[src/rtl/ahb3lite_dma_master_arb.sv]
// Shares one AHB3-Lite master port between two requesters.
// The address phase goes to the current grant holder and the data phase to the previous one.
module ahb3lite_dma_master_arb #(
  parameter int HADDR_SIZE = 32,
  parameter int HDATA_SIZE = 32
) (
  input  logic                  clk_i,
  input  logic                  rst_i,
  input  logic                  s0HSEL,
  input  logic [HADDR_SIZE-1:0] s0HADDR,
  input  logic [HDATA_SIZE-1:0] s0HWDATA,
  input  logic                  s0HWRITE,
  input  logic [2:0]            s0HSIZE,
  input  logic [2:0]            s0HBURST,
  input  logic [3:0]            s0HPROT,
  input  logic [1:0]            s0HTRANS,
  output logic                  s0HREADY,
  output logic [HDATA_SIZE-1:0] s0HRDATA,
  output logic                  s0HRESP,
  input  logic                  s1HSEL,
  input  logic [HADDR_SIZE-1:0] s1HADDR,
  input  logic [HDATA_SIZE-1:0] s1HWDATA,
  input  logic                  s1HWRITE,
  input  logic [2:0]            s1HSIZE,
  input  logic [2:0]            s1HBURST,
  input  logic [3:0]            s1HPROT,
  input  logic [1:0]            s1HTRANS,
  output logic                  s1HREADY,
  output logic [HDATA_SIZE-1:0] s1HRDATA,
  output logic                  s1HRESP,
  output logic                  mHSEL,
  output logic [HADDR_SIZE-1:0] mHADDR,
  output logic [HDATA_SIZE-1:0] mHWDATA,
  output logic                  mHWRITE,
  output logic [2:0]            mHSIZE,
  output logic [2:0]            mHBURST,
  output logic [3:0]            mHPROT,
  output logic [1:0]            mHTRANS,
  input  logic [HDATA_SIZE-1:0] mHRDATA,
  input  logic                  mHREADY,
  input  logic                  mHRESP,
  output logic                  mHMASTER
);

  // state | meaning
  // GNT0  | requester 0 owns the address phase
  // GNT1  | requester 1 owns the address phase
  typedef enum logic {GNT0 = 1'b0, GNT1 = 1'b1} gnt_t;

  localparam logic [1:0] HTRANS_IDLE = 2'b00;

  gnt_t r_gnt;
  logic r_dgnt;
  logic w_req0, w_req1, w_own_idle, w_other_req;

  // NONSEQ and SEQ both have HTRANS[1] set; BUSY does not count as a new request
  assign w_req0      = s0HTRANS[1];
  assign w_req1      = s1HTRANS[1];
  assign w_own_idle  = (r_gnt == GNT0) ? (s0HTRANS == HTRANS_IDLE) : (s1HTRANS == HTRANS_IDLE);
  assign w_other_req = (r_gnt == GNT0) ? w_req1 : w_req0;

  // Only an IDLE owner can lose the grant, so bursts and BUSY cycles are never split
  always_ff @(posedge clk_i) begin
    if (rst_i) begin
      r_gnt  <= GNT0;
      r_dgnt <= 1'b0;
    end else if (mHREADY) begin
      r_dgnt <= (r_gnt == GNT1);
      if (w_own_idle && w_other_req)
        r_gnt <= (r_gnt == GNT0) ? GNT1 : GNT0;
    end
  end

  always_comb begin
    mHSEL   = s0HSEL;
    mHADDR  = s0HADDR;
    mHWRITE = s0HWRITE;
    mHSIZE  = s0HSIZE;
    mHBURST = s0HBURST;
    mHPROT  = s0HPROT;
    mHTRANS = s0HTRANS;
    if (r_gnt == GNT1) begin
      mHSEL   = s1HSEL;
      mHADDR  = s1HADDR;
      mHWRITE = s1HWRITE;
      mHSIZE  = s1HSIZE;
      mHBURST = s1HBURST;
      mHPROT  = s1HPROT;
      mHTRANS = s1HTRANS;
    end
    if (rst_i) begin
      mHSEL   = 1'b0;
      mHTRANS = HTRANS_IDLE;
    end
  end

  assign mHMASTER = !rst_i && (r_gnt == GNT1);
  assign mHWDATA  = r_dgnt ? s1HWDATA : s0HWDATA;

  assign s0HRDATA = rst_i ? '0 : mHRDATA;
  assign s1HRDATA = rst_i ? '0 : mHRDATA;
  assign s0HRESP  = !rst_i && !r_dgnt && mHRESP;
  assign s1HRESP  = !rst_i &&  r_dgnt && mHRESP;

  // A stalled non-owner that is idle has nothing pending, so it may see ready
  assign s0HREADY = rst_i ? 1'b1 : (r_gnt == GNT0) ? mHREADY : (s0HTRANS == HTRANS_IDLE);
  assign s1HREADY = rst_i ? 1'b1 : (r_gnt == GNT1) ? mHREADY : (s1HTRANS == HTRANS_IDLE);

endmodule

[config.mk]
export PLATFORM = asap7
export DESIGN_NAME = ahb3lite_dma_master_arb
export DESIGN_NICKNAME = d
export VERILOG_FILES = /design/src/rtl/ahb3lite_dma_master_arb.sv
export SDC_FILE = /design/constraint.sdc
export NUM_CORES = 1
export LEC_CHECK = 0
export BUFFER_PORTS_ARGS = -buffer_cell BUFx4_ASAP7_75t_R
export CAP_MARGIN = 30
export CORE_AREA = 1 1 10.8 11
export CORNER = TC
export CTS_CLUSTER_DIAMETER = 8
export DETAILED_ROUTE_END_ITERATION = 16
export DIE_AREA = 0 0 11.8 12
export PLACE_DENSITY_LB_ADDON = 0.25
export SYNTH_ARGS = -nofsm -noshare
export SYNTH_HDL_FRONTEND = slang
export SYNTH_SLANG_ARGS = --single-unit
[constraint.sdc]
# times in ps, capacitances in fF
create_clock -name clk_i -period 160 [get_ports clk_i]
set_input_delay 24 -clock clk_i [delete_from_list [all_inputs] [get_ports clk_i]]
set_output_delay 24 -clock clk_i [all_outputs]
set_load 2 [all_outputs]
Word level (Yosys, flattened, before mapping)
Index checks and enable logic that the tools add are counted.
W data, S select, Z words.

storage, ports and cells
  bits in registers = 2
  bits of input ports = 192
  output and inout bits = 147
  word-level logic and storage cells = 31

operators by class
  mux-type cells = 18
  reduce and logical (&&, ||, !) cells = 11

operators by type and width
  operator             number
  $mux W32             3
  $mux W1              10
  $logic_and A1 B1 Y1  6
  $mux W3              2
  $logic_not A2 Y1     2
  $mux W2              2
  $mux W4              1
  $logic_not A1 Y1     2
  $reduce_and A2 Y1    1

Logic depth before layout (Yosys ltp)
Gate-level depths: netlist of run 1.

  depth after elaboration = 4
  gate-level depth with buffers = 5
  depth with buffers taken out = 3

Least setup slack after synthesis of run 1
No wires, ideal clock.

  path type = register -> output
  from = register r_gnt
  to = output mHSEL
  arrival = 156.5 ps
  required time = 136.0 ps
  setup slack = -20.5 ps
  cell stages (with the launch flop) = 5
  buffers on the path = 1
  cell sequence = DFFHQNx1 BUFx6f AND2x2 AO21x1 AND2x2

on the way
  longest elaborated chain between the ends = 2

ends and longest elaborated chain
  element                 line  text
  start, declared         52    gnt_t r_gnt;
  start signal, assigned  70    r_gnt <= (r_gnt == GNT0) ? GNT1 : GNT0;
  $mux W1                 82    if (r_gnt == GNT1) begin
  $mux W1                 91    if (rst_i) begin
  end, declared           31    output logic mHSEL,

Every way passes these cells.

Worst setup path after layout of run 1
  from = register r_gnt
  to = output mHADDR[19]

on the way
  longest elaborated chain between the ends = 1

ends and longest elaborated chain
  element        line  text
  $mux W32       82
  end, declared  32    output logic [HADDR_SIZE-1:0] mHADDR,

Every way passes these cells.

==> results of run 1 <==
-- what timing repair did --
action | in CTS | in global routing
gates resized for setup | 82 | 22
setup buffers | 2 | 0
setup endpoints to repair | 149 | 115
pin swaps | 2 | 2
cloned | 10 | 0
-- path summary, 6_finish.rpt --
kind / startpoint / end / depth (start not counted)
worst min-delay path: mHREADY / r_dgnt / 2
worst min register to register: r_gnt / r_gnt / 2
worst max-delay path: r_gnt / mHADDR[19] / 4
worst max register to register: r_gnt / r_gnt / 4
-- metrics by stage --
stage           util  area (µm²)  hold WS, ps  std cells
3_3_place_gp   0.602        57.2         61.8        635
2_1_floorplan      -        23.2         20.5        263
6_report       0.651        61.9         25.0        650
3_5_place_dp   0.602        57.2         61.7        635
4_1_cts        0.643        61.1         24.1        650
5_1_grt        0.651        61.9         23.8        650
-- cell type report --
type | count | area, µm²
Inverter | 5 | 0.350
Multi-Input combinational cell | 204 | 19.7
Fill cell | 519 | 33.1
Tap cell | 72 | 2.10
Sequential cell | 2 | 0.612
Timing Repair Buffer | 364 | 38.9
Clock buffer | 3 | 0.219
-- sequential cells by signal (all words and copies together), names as in the netlist --
| signal | flops |
|---|---|
| r_gnt | 1 |
| r_dgnt | 1 |
-- power breakdown --
| part | internal (mW) | total [mW] | switching (mW) |
|---|---|---|---|
| combinational | 0.325 | 0.477 | 0.152 |
| sequential | 0.0161 | 0.0176 | 0.00152 |
| clock | 0.0187 | 0.0262 | 0.00759 |
-- worst max-delay path, cell delays in order (launching register included) --
cell	delay, ps
DFFHQNx2	73
BUFx6f	34
AND2x2	27
AO21x1	21
BUFx4	27
-- cells by family (layout without fill, tap and decap cells) --
group	after synthesis	count (layout)	synth area share
flops	2	2	0.0255
simple gates	121	121	0.463
buf+inv	57	372	0.189
compound gates	83	83	0.322
-- layout by cell type (no fill, tap or decap), types with 4 or more instances in the layout --
| cell type | netlist | layout |
|---|---|---|
| AND2x2 | 113 | 83 |
| AND2x4 | 0 | 30 |
| AO21x1 | 80 | 80 |
| BUFx12f | 0 | 4 |
| BUFx2 | 43 | 4 |
| BUFx3 | 6 | 6 |
| BUFx4 | 0 | 304 |
| BUFx4f | 0 | 33 |
| BUFx6f | 3 | 16 |
-- per-layer routing --
layer,vias to the layer above,share of wire
M7,-,0
M6,0,0
M5,0,0.10
M4,145,0.21
M3,402,0.41
M2,1636,0.28
M1,1453,-
==> metrics.txt, run 1 <==
outcome=complete, but fails checks; failing checks=setup timing; Critical Path Start Type=register; Post-Syn Area=about 23 µm²; Die Y=about 12 µm; Initial DRC Count=63; Die Area=142 µm²; Layout Nets=772; ANT cells=0; Worst VDD drop=between 2 and 3 mV; H-tree depth=1; Synth area leaders=AND2x2, AO21x1, BUFx2; drt wl/cell=between 2 and 2.5 µm; skew final=between 0.9 and 1 ps; Port Buffer Count=338; leading area contributor after synthesis=AND2x2; CTS Root Cell=BUFx2; Final min period=243 ps; M3 wire length=about 580 µm; CP Class=reg -> out; dpl ws=-48.3 ps; first-pass GRT wire length=between 2000 and 2500 µm; setup ws final=-83.3 ps; async set-reset flop share out of synthesis=0; Worst Path Required=between 100 and 150 ps; Ports=around 340; Post-synth top cells=AND2x2, AO21x1, BUFx2; Yosys warnings=1; Slew Limit Fails=0; crit path max fanout=23; routed via count=3,636; top-count cell post-synth=AND2x2; total track usage=0.114; M3 Usage GRT=0.215; largest net degree at the start of global routing=24; Hold Path Class=in -> reg; Distinct cells, synth=16; #FFs+latches synth=2; post-route ant nets=0; grt peak-use layer=M3; first-pass iteration count of the detailed router=2; Tightest Pin Transition=about 42 ps; Power per Cell Area=8420 nW/µm²; WL M4=289 µm; final wirelength=1400 µm; setup_tns=-6419 ps; CTS Buffer Depth=2; reg-to-reg slack, setup=-19 ps; register area share after synthesis=0.0255; DRT M2 WL=~390 µm; syn_area_per_cell=between 0.08 and 0.09 µm²; CTS clk-pin slew, worst paths=just over 7 ps; core area=between 90 and 100 µm²; gp weighted congestion=roughly 0.6; CP Data Arrival Time=around 220 ps; Tcrit/Tclk final=1.52; Lkg Pwr=roughly 70 nW; Synth Net Count=between 400 and 500; row cnt=36; final hold vios=0; final-report setup violation count=85; unrepaired setup endpoints after global routing=true; vias per inst=5.59; post-synth top area share=0.432; cells after synthesis=263; Highest Clock Rate=4110 MHz; # DRC=0; area grow syn2layout=170%; Max-cap violations=0; Die W=between 10 and 15 µm; GRT overflow=0; GR Util M4=0.0987; relative slew slack=0.867; CTS sink count=2; Post-synth top flop=DFFHQNx1; M2 usage=0.187; CTS tree=built; share of cells above drive strength 1=0.843; HPWL after DPL=~1200 µm; Initial Util=0.241; CP endpoint kind=output port; Tot Pwr=roughly 520 µW; Skew-Pair Late Insertion Delay=33 ps; hold buffer count at cts=0; TritonCTS Buffers=3; vias in the first global route=about 4k
Power figures use the tool's default switching activity.
==> run 2, diff against run 1 <==
- CORE_AREA: 1 1 10.8 11 -> 1 1 10.5 10.7
- DIE_AREA: 0 0 11.8 12 -> 0 0 11.5 11.7
- clock period: 160 -> 300 ps (I/O delays scaled with it)
==> run 2 against run 1 <==
  * The run now ends clean
  * Highest routed layer unchanged
  * Utilization fell by 2.1 points
  * Via count fell by 2.6%
  * Die area fell by 5.0%
  * Critical path depth did not move
  * Routed wire length fell by 7.5%
  * Global-route usage fell by 0.083 points
  * Cell count fell by 3.4%
  * Critical path type unchanged
  * First-iteration DRC count fell by 44%
  * Sequential share of layout area barely moved
  * Worst hold slack improved by 8.4 ps
==> metrics.txt, run 2 (same netlist as run 1, synthesis figures left out) <==
outcome=complete, no violations (was complete, but fails checks); most frequent cells in the layout=BUFx4, AND2x2, AO21x1 (unchanged); row cnt=35 (was 36); CTS Root Cell=BUFx2 (unchanged); setup bufs post-CTS=0 (was 2); CP max stage cell=DFFHQNx1 (was DFFHQNx2); Worst VDD drop=1.11 mV (was 2.55 mV); Die Area=135 µm² (was 142 µm²); Highest Clock Rate=3540 MHz; ANT cells=0 (unchanged); Critical R2R Launch=r_gnt (unchanged); CTS clk-pin slew, worst paths=7 ps (about the same); CTS sink count=2 (unchanged); gp weighted congestion=0.649 (was 0.603); area grow syn2layout=146% (was 170%); Initial DRC Count=35 (was 63); total track usage=0.113 (was 0.114); first-pass GRT wire length=1920 µm (was 2050 µm); CTS tree=built (unchanged); final-report setup violation count=0 (was 85); CP endpoint kind=output port (unchanged); Critical Path Start Type=register (unchanged); Layout Nets=752 (was 772); CP Class=reg -> out (unchanged); largest net degree at the start of global routing=51 (was 24); CTS Buffer Depth=2 (unchanged); relative slew slack=0.674 (was 0.867); Hold Path Class=in -> reg (unchanged); WL M4=275 µm (was 289 µm); skew final=0.473 ps (was 0.946 ps); Port Buffer Count=338 (unchanged); Initial Util=0.256 (was 0.241); min-delay src=rst_i (was mHREADY); Die Y=11.7 µm (was 12 µm); Slew Limit Fails=0 (unchanged); hold buffer count at cts=0 (unchanged); routed via count=3,542 (was 3,636); final wirelength=1290 µm (was 1400 µm); vias per inst=5.64 (was 5.59); Ports=339 (unchanged); Skew-Pair Late Insertion Delay=32 ps (was 33 ps); CP cell instances=INVx2 -> BUFx6f -> AO21x1 -> BUFx4 (was BUFx6f -> AND2x2 -> AO21x1 -> BUFx4); Worst Path Required=255 ps (was 136 ps); setup_tns=0 ps (was -6419 ps); TritonCTS Buffers=3 (unchanged); Tightest Pin Transition=104 ps (was 42.5 ps); post-CTS resize count=0 (was 82); # DRC=0 (unchanged); Lkg Pwr=59.9 nW (was 69.7 nW); post-route ant nets=0 (unchanged); DRT M2 WL=383 µm (was 386 µm); Die W=11.5 µm (was 11.8 µm); vias in the first global route=3,673 (was 3,922); crit path from=r_gnt (unchanged); final hold vios=0 (unchanged); Power per Cell Area=4500 nW/µm² (was 8420 nW/µm²); Max-cap violations=0 (unchanged); drt wl/cell=2.06 µm (was 2.15 µm); M3 wire length=488 µm (was 579 µm); core area=89.3 µm² (was 95.0 µm²); Tcrit/Tclk final=0.943; unrepaired setup endpoints after global routing=false (was true); first-pass iteration count of the detailed router=2 (unchanged); HPWL after DPL=1190 µm (was 1210 µm); Hold WS=33.4 ps (was 25.0 ps); leading cell type in the layout, fill and taps excluded=BUFx4 (unchanged); top flop regs=r_dgnt (1), r_gnt (1) (unchanged); crit path max fanout=30 (was 23); CP max stage delay=58 ps (was 73 ps); share of cells above drive strength 1=0.830 (was 0.843); H-tree depth=1 (unchanged); Final min period=283 ps; CP Data Arrival Time=238 ps (was 219 ps); GRT overflow=0 (unchanged)
-- run 2: cell count changes in the layout (fill, tap and decap cells not counted), sizes merged --
cell,before,now
BUF,367,347
-- run 2: per-layer routing --
layer	share of wire	global-route usage	vias up
M5	0.11	0.0663	0
M6	0	0	0
M3	0.38	0.194	405
M4	0.21	0.0999	148
M7	0	0	-
M1	-	-	1413
M2	0.30	0.204	1576
-- run 2: worst paths after layout --
kind                            slack, ps        end  cells past startpoint
worst max-delay path                   17  mHADDR[2]                      4
worst min register to register         99     r_dgnt                      2
worst min-delay path                   33      r_gnt                      2
worst max register to register        112     r_dgnt                      3
-- run 2: final cells by class --
type | instances | area [µm²]
inverters | 5 | 0.233
well taps | 70 | 2.04
fillers | 548 | 33.0
clock buffers | 3 | 0.219
repair buffers | 344 | 35.2
flip-flops and latches | 2 | 0.583
multi-input cells | 204 | 18.0
-- run 2: where the power goes --
part           switching [mW]  internal, mW
clock                 0.00406       0.00995
sequential           0.000250       0.00849
combinational          0.0735         0.157
-- run 2: worst max-delay path, delay by kind of cell, from the launching register on --
family / cells / cell delay, ps
AOI/OAI and AO/OA: 1 / 27
DFF: 1 / 58
buffers and inverters: 3 / 114
-- run 2: through the flow --
step                      setup WS [ps]  std cells   util  power, mW  cell area, µm²
after floorplan                    98.5        263      -      0.107            22.9
after global placement             54.6        625  0.628      0.239            56.0
after detailed placement           52.7        625  0.628      0.241            56.0
after CTS                          17.0        628  0.630      0.255            56.3
after global routing               5.43        628  0.630      0.263            56.3
final                              17.2        628  0.630      0.253            56.3
==> run 3, diff against run 2 <==
- BUFFER_PORTS_ARGS: -buffer_cell BUFx4_ASAP7_75t_R -> -buffer_cell BUFx3_ASAP7_75t_R
- GPL_TIMING_DRIVEN: unset -> 0
- clock period: 300 -> 340 ps (I/O delays scaled with it)
==> run 3 against run 2 <==
  * Clock skew is 0.18 ps higher
  * Die area unchanged
  * Cell count is 7.3% higher
  * Worst hold slack lost 0.49 ps
  * Largest cell class unchanged
  * Largest power group unchanged
==> metrics.txt, run 3 (same netlist as run 1, synthesis figures left out) <==
outcome=complete, no violations (unchanged); CP top delay family=buffers and inverters (unchanged); Reg2Reg Depth=3 (unchanged); H-tree depth=1 (unchanged); setup_tns=0 ps (unchanged); Initial Util=0.256 (unchanged); Worst Path Required=289 ps (was 255 ps); CP max stage delay=69 ps (was 58 ps); sw frac=0.333 (was 0.307); leading cell type in the layout, fill and taps excluded=BUFx3 (was BUFx4); GRT overflow=0 (unchanged); Hold Path Class=in -> reg (unchanged); DRT M2 WL=399 µm (was 383 µm); unrepaired setup endpoints after global routing=false (unchanged); Final min period=273 ps; CP cell instances=INVx1 -> BUFx3 -> AO21x1 -> BUFx3 (was INVx2 -> BUFx6f -> AO21x1 -> BUFx4); area of the multi-input gates=18.0 µm² (unchanged); critical path's most frequent cell=BUFx3; Lkg Pwr=58.3 nW (was 59.9 nW); CP Class=reg -> out (unchanged); Ports=339 (unchanged); final hold vios=0 (unchanged); Slew Limit Fails=0 (unchanged); Skew-Pair Late Insertion Delay=33 ps (was 32 ps); gp weighted congestion=0.605 (was 0.649); M3 wire length=483 µm (was 488 µm); Worst Hold Endpoint=r_gnt (unchanged); Worst VDD drop=1.01 mV (was 1.11 mV); post-CTS resize count=0 (unchanged); Critical R2R Capture=r_dgnt (unchanged); Power per Cell Area=3950 nW/µm² (was 4500 nW/µm²); Highest Clock Rate=3670 MHz; CTS tree=built (unchanged); row cnt=35 (unchanged); Psw=72.1 µW (was 77.8 µW); WL M4=257 µm (was 275 µm); core area=89.3 µm² (unchanged); post-route ant nets=0 (unchanged); fin area=54.7 µm² (was 56.3 µm²); crit path max fanout=10 (was 30); reg-to-reg slack, setup=160 ps (was 112 ps); share of cells above drive strength 1=0.843 (was 0.830); CP max stage cell=DFFHQNx1 (unchanged); Layout Nets=798 (was 752); top flop regs=r_dgnt (1), r_gnt (1) (unchanged); Placed Area=54.5 µm² (was 56.0 µm²); CP endpoint kind=output port (unchanged); CTS Root Cell=BUFx2 (unchanged); critical path buffer and inverter count=3 (unchanged); Reg area=0.583 µm² (unchanged); Cell Int Power=144 µW (was 175 µW); skew final=0.651 ps (was 0.473 ps); Critical Path Start Type=register (unchanged); hold-critical path depth=2 (unchanged); vias in the first global route=3,787 (was 3,673); Clk pwr share=0.058 (was 0.055); largest net degree at the start of global routing=11 (was 51); Die W=11.5 µm (unchanged); # DRC=0 (unchanged); Port Buffer Count=338 (unchanged); combinational group share of total power=0.904 (was 0.910); first-pass iteration count of the detailed router=2 (unchanged); Die Area=135 µm² (unchanged); hold buffer count at cts=0 (unchanged); ANT cells=0 (unchanged); Initial DRC Count=57 (was 35); Die Y=11.7 µm (unchanged); Tightest Pin Transition=60.4 ps (was 104 ps); final wirelength=1290 µm (about the same); first-pass GRT wire length=1910 µm (was 1920 µm); CTS Buffer Depth=2 (unchanged); relative slew slack=0.811 (was 0.674); min-delay src=rst_i (unchanged); vias per inst=5.50 (was 5.64); Max-cap violations=0 (unchanged); CTS sink count=2 (unchanged); final-report setup violation count=0 (unchanged); CTS clk-pin slew, worst paths=7 ps (about the same); area grow syn2layout=139% (was 146%); total track usage=0.111 (was 0.113); fillers=556 (was 548); most frequent cells in the layout=BUFx3, AND2x2, AO21x1 (was BUFx4, AND2x2, AO21x1); Seq pwr share=0.038 (was 0.035); Critical R2R Launch=r_dgnt (was r_gnt); routed via count=3,710 (was 3,542); CP Data Arrival Time=222 ps (was 238 ps); HPWL after DPL=1210 µm (was 1190 µm); TritonCTS Buffers=3 (unchanged); setup bufs post-CTS=0 (unchanged); drt wl/cell=1.91 µm (was 2.06 µm); Tcrit/Tclk final=0.802
==> run 3: cell type report <==
class | count | share of cell area
plain buffers | 52 | 0.0749
clock buffers | 3 | 0.00400
inverters | 5 | 0.00426
multi-input cells | 204 | 0.329
flip-flops and latches | 2 | 0.0107
well taps | 70 | 0.0373
repair buffers | 338 | 0.540
==> run 3: how the worst max path moves through the flow <==
stage	start	cells after the start	end	slack, ps
2_1_floorplan	r_gnt	4	mHSEL	132
3_3_place_gp	rst_i	7	s1HRDATA[21]	92
3_5_place_dp	rst_i	7	s1HRDATA[21]	91
4_1_cts	r_dgnt	4	mHWDATA[25]	65
5_1_grt	r_dgnt	4	mHWDATA[25]	57
6_report	r_dgnt	4	mHWDATA[10]	67
==> run 3: power groups by stage <==
stage / Clock [mW] / Combinational [mW] / Sequential (mW)
2_1_floorplan: 0 / 0.0864 / 0.00810
3_3_place_gp: 0 / 0.195 / 0.00823
3_5_place_dp: 0 / 0.197 / 0.00823
4_1_cts: 0.0126 / 0.197 / 0.00813
5_1_grt: 0.0135 / 0.203 / 0.00815
6_report: 0.0125 / 0.196 / 0.00812
==> run 3: through the flow <==
stage	power [mW]	hold slack (ps)	worst slack (ps)	cells	util
after floorplan	0.0945	46.7	132	263	-
after global placement	0.203	68.1	91.8	671	0.610
after detailed placement	0.205	67.6	90.5	671	0.610
after CTS	0.218	33.0	65.4	674	0.613
after global routing	0.225	32.5	56.7	674	0.613
final	0.216	32.9	67.3	674	0.613
==> run 3: routing by layer <==
metal | vias to the layer above | GRT usage | share of wire
M4 | 142 | 0.0844 | 0.20
M6 | 0 | 0 | 0
M1 | 1505 | - | -
M5 | 0 | 0.0666 | 0.11
M7 | - | 0 | 0
M3 | 406 | 0.193 | 0.37
M2 | 1657 | 0.209 | 0.31
